<file path="src/rtl/bf16_add_arbiter_if.sv">
// ----------------------------------------------------------------------------
// bf16_add_arbiter_if
//   Bundles the requester-side and adder-side signals of bf16_add_arbiter.
//   The slave modport is the arbiter's view. The master modport is the view
//   of the surrounding logic: the requesters plus the shared add_bf16 adder.
//
//   flush       sync clear of in-flight tags and response slots
//   req_*       per-requester operand handshake (16 bits per bf16 slot)
//   resp_*      per-requester response slots
//                 resp_flags slot = {invalid, underflow, overflow}
//   add_*       operand/result path to the shared pipelined adder
//   busy        any op in flight or any response slot occupied
// ----------------------------------------------------------------------------
interface bf16_add_arbiter_if #(
    parameter int N_REQ = 4
);
    logic                   flush;
    logic [N_REQ-1:0]       req_valid;
    logic [16*N_REQ-1:0]    req_a;
    logic [16*N_REQ-1:0]    req_b;
    logic [N_REQ-1:0]       req_ready;
    logic [N_REQ-1:0]       resp_valid;
    logic [N_REQ-1:0]       resp_ready;
    logic [16*N_REQ-1:0]    resp_data;
    logic [3*N_REQ-1:0]     resp_flags;
    logic [15:0]            add_a;
    logic [15:0]            add_b;
    logic [15:0]            add_sum;
    logic                   add_ovf;
    logic                   add_unf;
    logic                   add_inv;
    logic                   busy;

    modport slave (
        input  flush, req_valid, req_a, req_b, resp_ready,
               add_sum, add_ovf, add_unf, add_inv,
        output req_ready, resp_valid, resp_data, resp_flags,
               add_a, add_b, busy
    );

    modport master (
        output flush, req_valid, req_a, req_b, resp_ready,
               add_sum, add_ovf, add_unf, add_inv,
        input  req_ready, resp_valid, resp_data, resp_flags,
               add_a, add_b, busy
    );
endinterface

</file>
<file path="src/rtl/bf16_add_arbiter.sv">
// ----------------------------------------------------------------------------
// bf16_add_arbiter
//   Shares one pipelined bf16 adder between N_REQ requesters. Each cycle at
//   most one eligible request is granted, round-robin from rr_ptr. Its
//   operands are steered onto the adder, and a tag {valid, id, invalid} follows
//   the op down a pipe that matches the adder latency. When the tag leaves
//   the pipe, the adder result is written into the requester's response slot.
//   Each requester has at most one op outstanding: one that is in flight or
//   sitting in its response slot.
//
// Ports
//   clk          rising-edge clock
//   RST          asynchronous active-high reset
//   bus.slave    flush, req_valid/req_a/req_b -> req_ready (one-hot grant),
//                resp_valid/resp_data/resp_flags <- resp_ready,
//                add_a/add_b -> adder, add_sum/add_ovf/add_unf/add_inv <- adder,
//                busy
//
// Parameters
//   N_REQ        number of requesters (>= 2)
//   ADD_LATENCY  cycles from the operands being driven to the adder outputs
//                becoming valid
// ----------------------------------------------------------------------------
module bf16_add_arbiter #(
    parameter int N_REQ       = 4,
    parameter int ADD_LATENCY = 1
) (
    input  logic              clk,
    input  logic              RST,
    bf16_add_arbiter_if.slave bus
);
    localparam int ID_W = (N_REQ > 1) ? $clog2(N_REQ) : 1;

    // Arbitration
    logic [N_REQ-1:0]                 elig;
    logic                             grant_any;
    logic [ID_W-1:0]                  grant_idx;
    logic [N_REQ-1:0]                 grant_oh;
    logic [ID_W-1:0]                  scan_id;
    logic [ID_W-1:0]                  rr_ptr_q, rr_ptr_d;

    // Operand steering
    logic [15:0]                      add_a_c, add_b_c;

    // Tag pipe: one entry per adder stage
    logic [ADD_LATENCY-1:0]           tag_vld_q, tag_vld_d;
    logic [ADD_LATENCY-1:0][ID_W-1:0] tag_id_q,  tag_id_d;
    logic [ADD_LATENCY-1:0]           tag_inv_q, tag_inv_d;

    // Per-requester state
    logic [N_REQ-1:0]                 inflight_q,   inflight_d;
    logic [N_REQ-1:0]                 resp_valid_q, resp_valid_d;
    logic [16*N_REQ-1:0]              resp_data_q,  resp_data_d;
    logic [3*N_REQ-1:0]               resp_flags_q, resp_flags_d;

    // Capture, taken from the last tag stage
    logic                             cap_vld;
    logic [ID_W-1:0]                  cap_id;
    logic                             cap_inv;

    // A requester competes only if it has no op in flight, its slot is empty,
    // and neither flush nor reset is active. Gating on RST makes req_ready
    // drop the moment reset is asserted, without waiting for an edge.
    assign elig = bus.req_valid & ~inflight_q & ~resp_valid_q
                & {N_REQ{~bus.flush & ~RST}};

    // Round-robin scan starting at rr_ptr; the first eligible index wins.
    always_comb begin
        grant_any = 1'b0;
        grant_idx = '0;
        grant_oh  = '0;
        scan_id   = '0;
        for (int k = 0; k < N_REQ; k++) begin
            scan_id = ID_W'((int'(rr_ptr_q) + k) % N_REQ);
            if (!grant_any && elig[scan_id]) begin
                grant_any = 1'b1;
                grant_idx = scan_id;
            end
        end
        if (grant_any) begin
            grant_oh[grant_idx] = 1'b1;
        end
    end

    // The pointer moves just past the winner, so the winner has the lowest
    // priority next time. With no grant, the pointer holds.
    always_comb begin
        rr_ptr_d = rr_ptr_q;
        if (grant_any) begin
            if (grant_idx == ID_W'(N_REQ - 1)) begin
                rr_ptr_d = '0;
            end else begin
                rr_ptr_d = grant_idx + ID_W'(1);
            end
        end
    end

    // One-hot mux onto the adder. When nothing is granted, zeros are driven so
    // the adder sees a quiet 0+0 and add_inv stays low.
    always_comb begin
        add_a_c = 16'h0000;
        add_b_c = 16'h0000;
        for (int i = 0; i < N_REQ; i++) begin
            if (grant_oh[i]) begin
                add_a_c = bus.req_a[16*i +: 16];
                add_b_c = bus.req_b[16*i +: 16];
            end
        end
    end

    // Tag pipe. add_inv comes combinationally from the operands the adder is
    // sampling now, so it is captured at issue. The adder does not carry it
    // alongside the sum.
    always_comb begin
        tag_vld_d    = tag_vld_q;
        tag_id_d     = tag_id_q;
        tag_inv_d    = tag_inv_q;
        tag_vld_d[0] = grant_any;
        tag_id_d[0]  = grant_idx;
        tag_inv_d[0] = grant_any & bus.add_inv;
        for (int s = 1; s < ADD_LATENCY; s++) begin
            tag_vld_d[s] = tag_vld_q[s-1];
            tag_id_d[s]  = tag_id_q[s-1];
            tag_inv_d[s] = tag_inv_q[s-1];
        end
        if (bus.flush) begin
            tag_vld_d = '0;
        end
    end

    // The last tag stage lines up with the adder outputs. A flush on the same
    // edge discards the result.
    assign cap_vld = tag_vld_q[ADD_LATENCY-1] & ~bus.flush;
    assign cap_id  = tag_id_q[ADD_LATENCY-1];
    assign cap_inv = tag_inv_q[ADD_LATENCY-1];

    // Slot update. A capture and a drain never hit the same slot on one edge,
    // because a full slot blocks issue for that requester. Data and flags keep
    // their last captured value after a drain or a flush.
    always_comb begin
        inflight_d   = inflight_q;
        resp_valid_d = resp_valid_q & ~bus.resp_ready;
        resp_data_d  = resp_data_q;
        resp_flags_d = resp_flags_q;
        for (int i = 0; i < N_REQ; i++) begin
            if (cap_vld && (cap_id == ID_W'(i))) begin
                inflight_d[i]          = 1'b0;
                resp_valid_d[i]        = 1'b1;
                resp_data_d[16*i +: 16] = bus.add_sum;
                resp_flags_d[3*i +: 3]  = {cap_inv, bus.add_unf, bus.add_ovf};
            end
            if (grant_oh[i]) begin
                inflight_d[i] = 1'b1;
            end
        end
        if (bus.flush) begin
            inflight_d   = '0;
            resp_valid_d = '0;
        end
    end

    // ---- register boundary: issue edge / capture edge ----
    always_ff @(posedge clk or posedge RST) begin
        if (RST) begin
            rr_ptr_q     <= '0;
            tag_vld_q    <= '0;
            tag_id_q     <= '0;
            tag_inv_q    <= '0;
            inflight_q   <= '0;
            resp_valid_q <= '0;
            resp_data_q  <= '0;
            resp_flags_q <= '0;
        end else begin
            rr_ptr_q     <= rr_ptr_d;
            tag_vld_q    <= tag_vld_d;
            tag_id_q     <= tag_id_d;
            tag_inv_q    <= tag_inv_d;
            inflight_q   <= inflight_d;
            resp_valid_q <= resp_valid_d;
            resp_data_q  <= resp_data_d;
            resp_flags_q <= resp_flags_d;
        end
    end

    assign bus.req_ready  = grant_oh;
    assign bus.add_a      = add_a_c;
    assign bus.add_b      = add_b_c;
    assign bus.resp_valid = resp_valid_q;
    assign bus.resp_data  = resp_data_q;
    assign bus.resp_flags = resp_flags_q;
    assign bus.busy       = (|inflight_q) | (|resp_valid_q);

endmodule
</file>
<file path="src/flat_wrapper.sv">
// flat-port wrapper written by rule: the top's interface ports become plain ports
module bf16_add_arbiter_flat 
#(
    parameter int N_REQ       = 4,
    parameter int ADD_LATENCY = 1
)
  (clk, RST, bus_flush, bus_req_valid, bus_req_a, bus_req_b, bus_resp_ready, bus_add_sum, bus_add_ovf, bus_add_unf, bus_add_inv, bus_req_ready, bus_resp_valid, bus_resp_data, bus_resp_flags, bus_add_a, bus_add_b, bus_busy);
  bf16_add_arbiter_if #(.N_REQ(N_REQ)) bus_i ();
  input  logic clk;
  input  logic RST;
  input wire logic [$bits(bus_i.flush)-1:0] bus_flush;
  input wire logic [$bits(bus_i.req_valid)-1:0] bus_req_valid;
  input wire logic [$bits(bus_i.req_a)-1:0] bus_req_a;
  input wire logic [$bits(bus_i.req_b)-1:0] bus_req_b;
  input wire logic [$bits(bus_i.resp_ready)-1:0] bus_resp_ready;
  input wire logic [$bits(bus_i.add_sum)-1:0] bus_add_sum;
  input wire logic [$bits(bus_i.add_ovf)-1:0] bus_add_ovf;
  input wire logic [$bits(bus_i.add_unf)-1:0] bus_add_unf;
  input wire logic [$bits(bus_i.add_inv)-1:0] bus_add_inv;
  output wire logic [$bits(bus_i.req_ready)-1:0] bus_req_ready;
  output wire logic [$bits(bus_i.resp_valid)-1:0] bus_resp_valid;
  output wire logic [$bits(bus_i.resp_data)-1:0] bus_resp_data;
  output wire logic [$bits(bus_i.resp_flags)-1:0] bus_resp_flags;
  output wire logic [$bits(bus_i.add_a)-1:0] bus_add_a;
  output wire logic [$bits(bus_i.add_b)-1:0] bus_add_b;
  output wire logic [$bits(bus_i.busy)-1:0] bus_busy;
  assign bus_i.flush = bus_flush;
  assign bus_i.req_valid = bus_req_valid;
  assign bus_i.req_a = bus_req_a;
  assign bus_i.req_b = bus_req_b;
  assign bus_i.resp_ready = bus_resp_ready;
  assign bus_i.add_sum = bus_add_sum;
  assign bus_i.add_ovf = bus_add_ovf;
  assign bus_i.add_unf = bus_add_unf;
  assign bus_i.add_inv = bus_add_inv;
  assign bus_req_ready = bus_i.req_ready;
  assign bus_resp_valid = bus_i.resp_valid;
  assign bus_resp_data = bus_i.resp_data;
  assign bus_resp_flags = bus_i.resp_flags;
  assign bus_add_a = bus_i.add_a;
  assign bus_add_b = bus_i.add_b;
  assign bus_busy = bus_i.busy;
  bf16_add_arbiter #(.N_REQ(N_REQ), .ADD_LATENCY(ADD_LATENCY)) u_core (.clk(clk), .RST(RST), .bus(bus_i));
endmodule
</file>
<file path="config.mk">
export PLATFORM = asap7
export DESIGN_NAME = bf16_add_arbiter_flat
export DESIGN_NICKNAME = d
export VERILOG_FILES = /design/src/rtl/bf16_add_arbiter_if.sv /design/src/rtl/bf16_add_arbiter.sv /design/src/flat_wrapper.sv
export SDC_FILE = /design/constraint.sdc
export NUM_CORES = 1
export LEC_CHECK = 0
export ABC_AREA = 1
export BUFFER_PORTS_ARGS = -buffer_cell BUFx2_ASAP7_75t_R
export CAP_MARGIN = 20
export CORE_MARGIN = 1.2
export CORE_UTILIZATION = 52
export CORNER = BC
export DETAILED_ROUTE_END_ITERATION = 6
export PLACE_DENSITY = 0.83
export RECOVER_POWER = 50
export SETUP_SLACK_MARGIN = 15.0
export SLEW_MARGIN = 20
export SYNTH_ARGS = -nofsm -noshare
export SYNTH_HDL_FRONTEND = slang
export SYNTH_SLANG_ARGS = --single-unit
</file>
<file path="constraint.sdc">
# times in ps, capacitances in fF
create_clock -name clk -period 410 [get_ports clk]
set_clock_uncertainty 20 [all_clocks]
set_input_delay 41 -clock clk [delete_from_list [all_inputs] [get_ports clk]]
set_output_delay 41 -clock clk [all_outputs]
set_load 5 [all_outputs]
</file>
Word-level counts from Yosys, hierarchy flattened --
Index checks and enable logic that the tools add are counted.
Operators by class: bitwise operators 13, reductions and logical operators 18, equality and inequality tests 4, $add $sub $neg 4, mux-type cells 43, magnitude comparators 6
Operators by type and width (number):
- $mux 16 | 8
- $mux 1 | 22
- $and 4x4->4 | 4
- $lt 2x3->1 const B | 5
- $mux 4 | 3
- $not 4->4 | 3
- $reduce_bool 3->1 | 4
- $mux 2 | 5
- $bmux 1 s2 | 4
- $logic_and 1x1->1 | 8
- $reduce_or 4->1 | 2
- $eq 2x2->1 const B | 3
- $add 2x1->2 const B | 2
- $add 2x2->2 const B | 2
- $and 1x1->1 | 3
- $logic_not 1->1 | 3
- $demux 1 s2 | 1
- $eq 2x1->1 const B | 1
- $ge 2x1->1 const B | 1
- $logic_not 2->1 | 1
- $not 1->1 | 2
- $or 1x1->1 | 1
Storage, ports and cells: input port bits 158, bits in registers 90

Logic depth before layout (Yosys ltp) --
Gate-level depths: netlist of run 1.
depth after elaboration 25, depth in mapped cells 15, mapped depth without buffers 12

Worst setup path before layout of run 1 --
No wires, ideal clock.
path type input port to output port, from input bus_flush, to output bus_add_a[10], stages on the path 15, data arrival time 282.4 ps, path slack 66.6 ps, cell sequence BUFx6f -> NOR2x2 -> NAND2x1 -> OAI21x1 -> NAND2x1 -> NAND2x2 -> OAI21x1 -> NAND2x1 -> OAI21x1 -> BUFx6f -> NAND2x2 -> NOR2x2 -> BUFx3 -> NAND2x1 -> NAND3x2
Between the ends: longest elaborated chain between the ends 24
RTL lines:
- start: declaration | RTL line flat_wrapper.sv:11 | input wire logic [$bits(bus_i.flush)-1:0] bus_flush;
- $not 1->1 * | RTL line bf16_add_arbiter.sv:65 | & {N_REQ{~bus.flush & ~RST}};
- $and 1x1->1 * | RTL line bf16_add_arbiter.sv:65
- $and 4x4->4 * | RTL line bf16_add_arbiter.sv:65
- $bmux 1 s2 | RTL line bf16_add_arbiter.sv:75 | if (!grant_any && elig[scan_id]) begin
- $mux 1 (not written as such) | RTL line bf16_add_arbiter.sv:75
- $mux 1 | RTL line bf16_add_arbiter.sv:75
- $logic_not 1->1 | RTL line bf16_add_arbiter.sv:75
- $logic_and 1x1->1 | RTL line bf16_add_arbiter.sv:75
- (+6 left out)
- $mux 2 | RTL line bf16_add_arbiter.sv:75
- $lt 2x3->1 (not written as such) / $ge 2x1->1 (equally long branches) | RTL line bf16_add_arbiter.sv:81 | grant_oh[grant_idx] = 1'b1;
- $logic_and 1x1->1 (not written as such) | RTL line bf16_add_arbiter.sv:81
- $mux 1 (not written as such) | RTL line bf16_add_arbiter.sv:81
- $demux 1 s2 | RTL line bf16_add_arbiter.sv:81
- $mux 4 * | RTL line bf16_add_arbiter.sv:80 | if (grant_any) begin
- net bus_req_ready[0] | RTL line flat_wrapper.sv:20 | output wire logic [$bits(bus_i.req_ready)-1:0] bus_req_ready;
- $mux 16 * (4 in series) | RTL line bf16_add_arbiter.sv:104 | if (grant_oh[i]) begin
- end: declaration | RTL line flat_wrapper.sv:24 | output wire logic [$bits(bus_i.add_a)-1:0] bus_add_a;
Mark *: on every way through the listed nets, which the timed path passes. The rest lies on a longest branch. The select of a mux whose other input is x is not followed.

Final worst setup path of run 1 --
from register u_core.rr_ptr_q[0], to output bus_add_b[10]
Between the ends: longest elaborated chain between the ends 21
RTL lines:
- start: declaration | RTL line bf16_add_arbiter.sv:40 | logic [ID_W-1:0] rr_ptr_q, rr_ptr_d;
- start signal: assignment | RTL line bf16_add_arbiter.sv:174 | rr_ptr_q <= rr_ptr_d;
- parallel branches: the longest is 16 deep, another holds $lt 2x3->1
- $mux 4 * | RTL line bf16_add_arbiter.sv:80
- $mux 16 (3 in series) | RTL line bf16_add_arbiter.sv:104
- $mux 16 * | RTL line bf16_add_arbiter.sv:104
- end: declaration | RTL line flat_wrapper.sv:25 | output wire logic [$bits(bus_i.add_b)-1:0] bus_add_b;
Mark *: on every way between the ends. The select of a mux whose other input is x is not followed.

==> results of run 1 <==
cell families after synthesis:
family                 Yosys count
AND/OR/NAND/NOR                328
buffers and inverters          205
AO/OA/AOI/OAI                  120
flip-flops                      90
XOR/XNOR                         1
other                            1
synthesized netlist by cell type (2+ instances only):
cell | n | area (um2)
NOR2x2 | 6 | 0.875
AND2x2 | 2 | 0.175
NAND2x2 | 21 | 3.06
OAI21x1 | 19 | 2.22
OA21x2 | 4 | 0.408
NAND2x1 | 59 | 5.16
NOR2x1 | 129 | 11.3
NAND3x1 | 22 | 3.53
NAND3x2 | 18 | 5.25
NOR3x1 | 66 | 10.6
BUFx12f | 2 | 0.525
INVx1 | 164 | 7.17
BUFx6f | 2 | 0.292
AO21x1 | 77 | 6.74
BUFx2 | 26 | 1.90
BUFx3 | 8 | 0.700
DFFASRHQNx1 | 90 | 34.1
AOI21x1 | 16 | 1.87
AND3x1 | 4 | 0.350
AO32x1 | 3 | 0.350
worst max-delay path, stage by stage (launching register included):
cell and delay, ps:
DFFASRHQNx1 63, INVx3 22, BUFx6f 17, OAI21x1 10
NAND2x1 17, NAND2x2 10, BUFx3 16, NOR2x1 10
NAND3x1 11, NAND2x2 18, BUFx16f 22, NOR3x1 19
NOR2x1 18, NAND3x2 8, BUFx4f 17
routing by layer:
layer | share of wire (%) | up-vias | track usage (%) | wire length (um)
M1 | - | 3071 | - | -
M4 | 14 | 169 | 6.62 | 401
M3 | 49 | 686 | 24.7 | 1370
M6 | 0 | 0 | 0 | 0
M2 | 30 | 4250 | 24.1 | 827
M5 | 6.8 | 2 | 5.65 | 191
M7 | 0 | - | 0 | 0
stage by stage:
stage | utilization, % | hold slack (ps) | TNS, ps | setup slack (ps)
final | 77.6 | 2.34 | -4.78 | -3.77
after global routing | 77.6 | 0.722 | -313 | -11.9
after CTS | 75.5 | 0.420 | 0 | 10.7
after detailed placement | 66.7 | 27.8 | 0 | 12.2
after global placement | 66.7 | 27.1 | 0 | 9.99
after floorplan | - | 22.5 | 0 | 66.6
layout make-up:
| cell class | instances | area share [%] |
|---|---|---|
| tie | 90 | 2.76 |
| tap | 100 | 2.04 |
| multi-input combinational | 449 | 39.3 |
| sequential | 90 | 23.9 |
| timing repair buffer | 397 | 25.1 |
| clock buffer | 9 | 0.644 |
| inverter | 167 | 5.28 |
| clock inverter | 7 | 0.930 |
repair_timing:
action	CTS	global route
cloned	9	4
resized for setup	129	54
setup buffers	40	9
pin swaps	42	32
hold endpoints to repair	78	0
setup endpoints to repair	36	36
hold buffers	46	0
state kept, by name, indices dropped and copies added, names as in the netlist:
name / flops
u_core.inflight_q: 4
u_core.bus.resp_data: 64
u_core.tag_vld_q: 1
u_core.cap_inv: 1
u_core.bus.resp_flags: 12
u_core.bus.resp_valid: 4
u_core.cap_id: 2
u_core.rr_ptr_q: 2
final timing paths:
kind                       cells after the start  slack, ps                from                  endpoint
min                                            4          2   bus_resp_ready[0]  u_core.bus.resp_valid[0]
max                                           14         -4  u_core.rr_ptr_q[0]             bus_add_b[10]
max in group asynchronous                      3        145                 RST  u_core.bus.resp_flags[5]
max reg2reg                                   15         96  u_core.rr_ptr_q[0]        u_core.rr_ptr_q[1]
min reg2reg                                    2         31      u_core.cap_inv  u_core.bus.resp_flags[2]
min in group asynchronous                      2         55                 RST        u_core.rr_ptr_q[0]
==> results.ini, run 1 <==
[outcome]
status = finished with violations
violations = capacitance limit, slew limit, setup timing

[detailed_routing]
ant_nets = 0
wire_per_inst_um = 2.13
dr.pass1.iters = 3
drc = 0
num_vias = 8178
drt_iter0_markers = 159
wl_um = 2790
detail_route.vias_per_cell = 6.25

[cells_and_area]
syn_to_final_growth_pct = 46.6
regArea_um2 = 34.1
stdcell_area_um2 = 143
layout_common_cells = 288 x BUFx2, 161 x INVx1, 126 x NOR2x1
stdcell_count = 1309
mostFrequentLayoutCell = BUFx2
fill_cells = 744
fin_nets = 1362
drive_gt1_share_pct = 43.0
diodes = 0
multiInputGateArea_um2 = 56.0

[timing]
setup_ws_ps = -3.77
rsz0062_at_grt = yes
fin_crit_ps = 414
fmax_mhz = 2420
worst_slew_pin_slew_ps = 375
finalHoldViolCount = 0
setup_viol = 3
drv_slew = 58
max_slew_margin_pct = -17.1
finalCritPeriodShare_pct = 101

[synthesis]
yosys_warnings = 1
netlist_area_um2 = 97.3
synth_cells = 745
ys_dominant_reg_cell = DFFASRHQNx1
synth_comb_area_leader = simple AND/OR/NAND/NOR gates
synth-compound-area-share_pct = 12.1
yosysSeqAreaShare_pct = 35.1
ys_seq_elements = 90
async_flop_share_pct = 100
synth-adder-area-share_pct = 0
synth.distinct_cells = 27
synthXorXnorAreaFrac_pct = 0.165
synth-simple-area-share_pct = 41.5
syn_area_per_cell_um2 = 0.131

[place]
placed_area_um2 = 123
placedCellCount = 1185
port_buffers = 274
gp_congestion = 0.576
dp_hpwl_um = 1880

[cts]
clk_path_buf_depth = 2
path_clk_slew_ps = 22
cts.sinks = 90
cts_tree = done
numCtsBuffers = 9
clockRootBuffer = BUFx4
clk_latency_ps = 51
h-tree-depth = 3

[global_routing]
grt_pass1_vias = 7889
grt_max_degree = 58
grt_first_pass_wirelength_um = 4120
grt_use_total_pct = 12.4
overflow = 0

[die]
die_area_um2 = 258
start_util_pct = 52.9
core_um2 = 184
rows = 50
die_x_um = 16.1
die_h_um = 16.1
ios = 275

[critical_path]
crit_fanout = 26
critPathKind = flop to primary output
required_ps = 349
critical_path_arrival_ps = 353
start_kind = flop
critPathCaptureType = primary output

[worst_hold_path]
min_path_type = input port to flop

[job]
maxCapViolCount = 1

Power of run 1 is left out: the tool's default activity adds up to more than one toggle a clock period on the data nets, which glitch-free logic cannot reach.
==> run 2, diff against run 1 <==
--- a/config.mk
+++ b/config.mk
@@ -15,6 +15,7 @@
 export PLACE_DENSITY = 0.83
 export RECOVER_POWER = 50
 export SETUP_SLACK_MARGIN = 15.0
+export SKIP_LAST_GASP = 1
 export SLEW_MARGIN = 20
 export SYNTH_ARGS = -nofsm -noshare
 export SYNTH_HDL_FRONTEND = slang
==> results.ini, run 2 (same netlist as run 1, synthesis figures left out) <==
[critical_path]
critPathCaptureType = primary output
start_kind = flop
critical_path_arrival_ps = 349
required_ps = 349
crit_fanout = 7
critPathKind = flop to primary output

[cts]
cts.sinks = 90
numCtsBuffers = 9
cts_tree = done
h-tree-depth = 3
clk_latency_ps = 51
clockRootBuffer = BUFx4
clk_path_buf_depth = 2
path_clk_slew_ps = 22

[timing]
fin_crit_ps = 410
finalHoldViolCount = 0
max_slew_margin_pct = -16.0
finalCritPeriodShare_pct = 100
setup_ws_ps = -0.343
rsz0062_at_grt = yes
drv_slew = 58
worst_slew_pin_slew_ps = 371
whs_ps = 2.41
fmax_mhz = 2440
setup_viol = 1

[detailed_routing]
wire_per_inst_um = 2.16
drc = 0
wl_um = 2830
ant_nets = 0
detail_route.vias_per_cell = 6.24
drt_iter0_markers = 125
num_vias = 8172
dr.pass1.iters = 3

[job]
maxCapViolCount = 1

[cells_and_area]
largest_reg_flops = 64
mostFrequentLayoutCell = BUFx2
fin_nets = 1362
layout_common_cells = 288 x BUFx2, 161 x INVx1, 126 x NOR2x1
diodes = 0
fill_cells = 745
syn_to_final_growth_pct = 46.5
stdcell_count = 1309
drive_gt1_share_pct = 43.0

[place]
gp_congestion = 0.576
place_ws_ps = 12.2
dp_hpwl_um = 1880
placedCellCount = 1185
port_buffers = 274

[die]
rows = 50
start_util_pct = 52.9
die_x_um = 16.1
core_um2 = 184
ios = 275
die_area_um2 = 258
die_h_um = 16.1

[global_routing]
grt_max_degree = 58
overflow = 0
grt_pass1_vias = 7889
grt_use_total_pct = 12.4
grt_first_pass_wirelength_um = 4120

[outcome]
violations = capacitance limit, slew limit, setup timing
status = finished with violations

[worst_hold_path]
min_path_type = input port to flop

-- run 2: critical path, stage by stage (launching register included) --
cell and delay [ps]:
DFFASRHQNx1 63, INVx3 19, BUFx6f 17, OAI21x1 7, NAND2x1 15, NAND2x2 14, OAI21x1 12, NAND2x1 12
OAI21x1 16, BUFx6f 20, NAND2x2 11, NOR2x2 14, BUFx6f 18, BUFx12f 14, NAND2x1 13, NAND3x1 8
BUFx3 18
-- run 2: final timing paths --
| check | slack (ps) | from | cells past startpoint | to |
|---|---|---|---|---|
| setup / recovery | -0.3 | u_core.rr_ptr_q[0] | 16 | bus_add_b[12] |
| hold reg to reg | 31 | u_core.cap_inv | 2 | u_core.bus.resp_flags[11] |
| hold / removal | 2 | bus_resp_ready[0] | 4 | u_core.bus.resp_valid[0] |
| max in group asynchronous | 155 | RST | 3 | u_core.bus.resp_data[25] |
| min in group asynchronous | 55 | RST | 2 | u_core.rr_ptr_q[0] |
| setup reg to reg | 96 | u_core.rr_ptr_q[0] | 15 | u_core.rr_ptr_q[1] |
-- run 2: cell type report --
| cell class | instances | area, um2 | area share [%] |
|---|---|---|---|
| clock buffer | 9 | 0.919 | 0.645 |
| clock inverter | 7 | 1.33 | 0.931 |
| inverter | 167 | 7.52 | 5.28 |
| multi-input combinational | 449 | 56.0 | 39.3 |
| sequential | 90 | 34.1 | 23.9 |
| tap | 100 | 2.92 | 2.05 |
| tie | 90 | 3.94 | 2.76 |
| timing repair buffer | 397 | 35.7 | 25.1 |
-- run 2: repair_timing --
item / CTS / global route
setup endpoints to repair: 36 / 36
hold buffers: 46 / 0
setup buffers: 40 / 9
endpoints found under the hold margin: 78 / 0
pin swaps: 42 / 32
gates resized for setup: 129 / 51
cloned: 9 / 4
-- run 2: routing by layer --
layer | wire length (um) | global-route usage, % | vias up
M1 | - | - | 3071
M2 | 831 | 24.1 | 4271
M5 | 192 | 5.65 | 2
M4 | 399 | 6.62 | 168
M6 | 0 | 0 | 0
M3 | 1410 | 24.7 | 660
M7 | 0 | 0 | -
-- run 2: through the flow --
| stage | util [%] | TNS, ps | area (um2) |
|---|---|---|---|
| floorplan | - | 0 | 101 |
| global placement | 66.7 | 0 | 123 |
| detailed placement | 66.7 | 0 | 123 |
| CTS | 75.5 | 0 | 139 |
| global route | 77.6 | -334 | 143 |
| finish | 77.6 | -0.343 | 143 |
Power of run 2 is left out for the same reason.
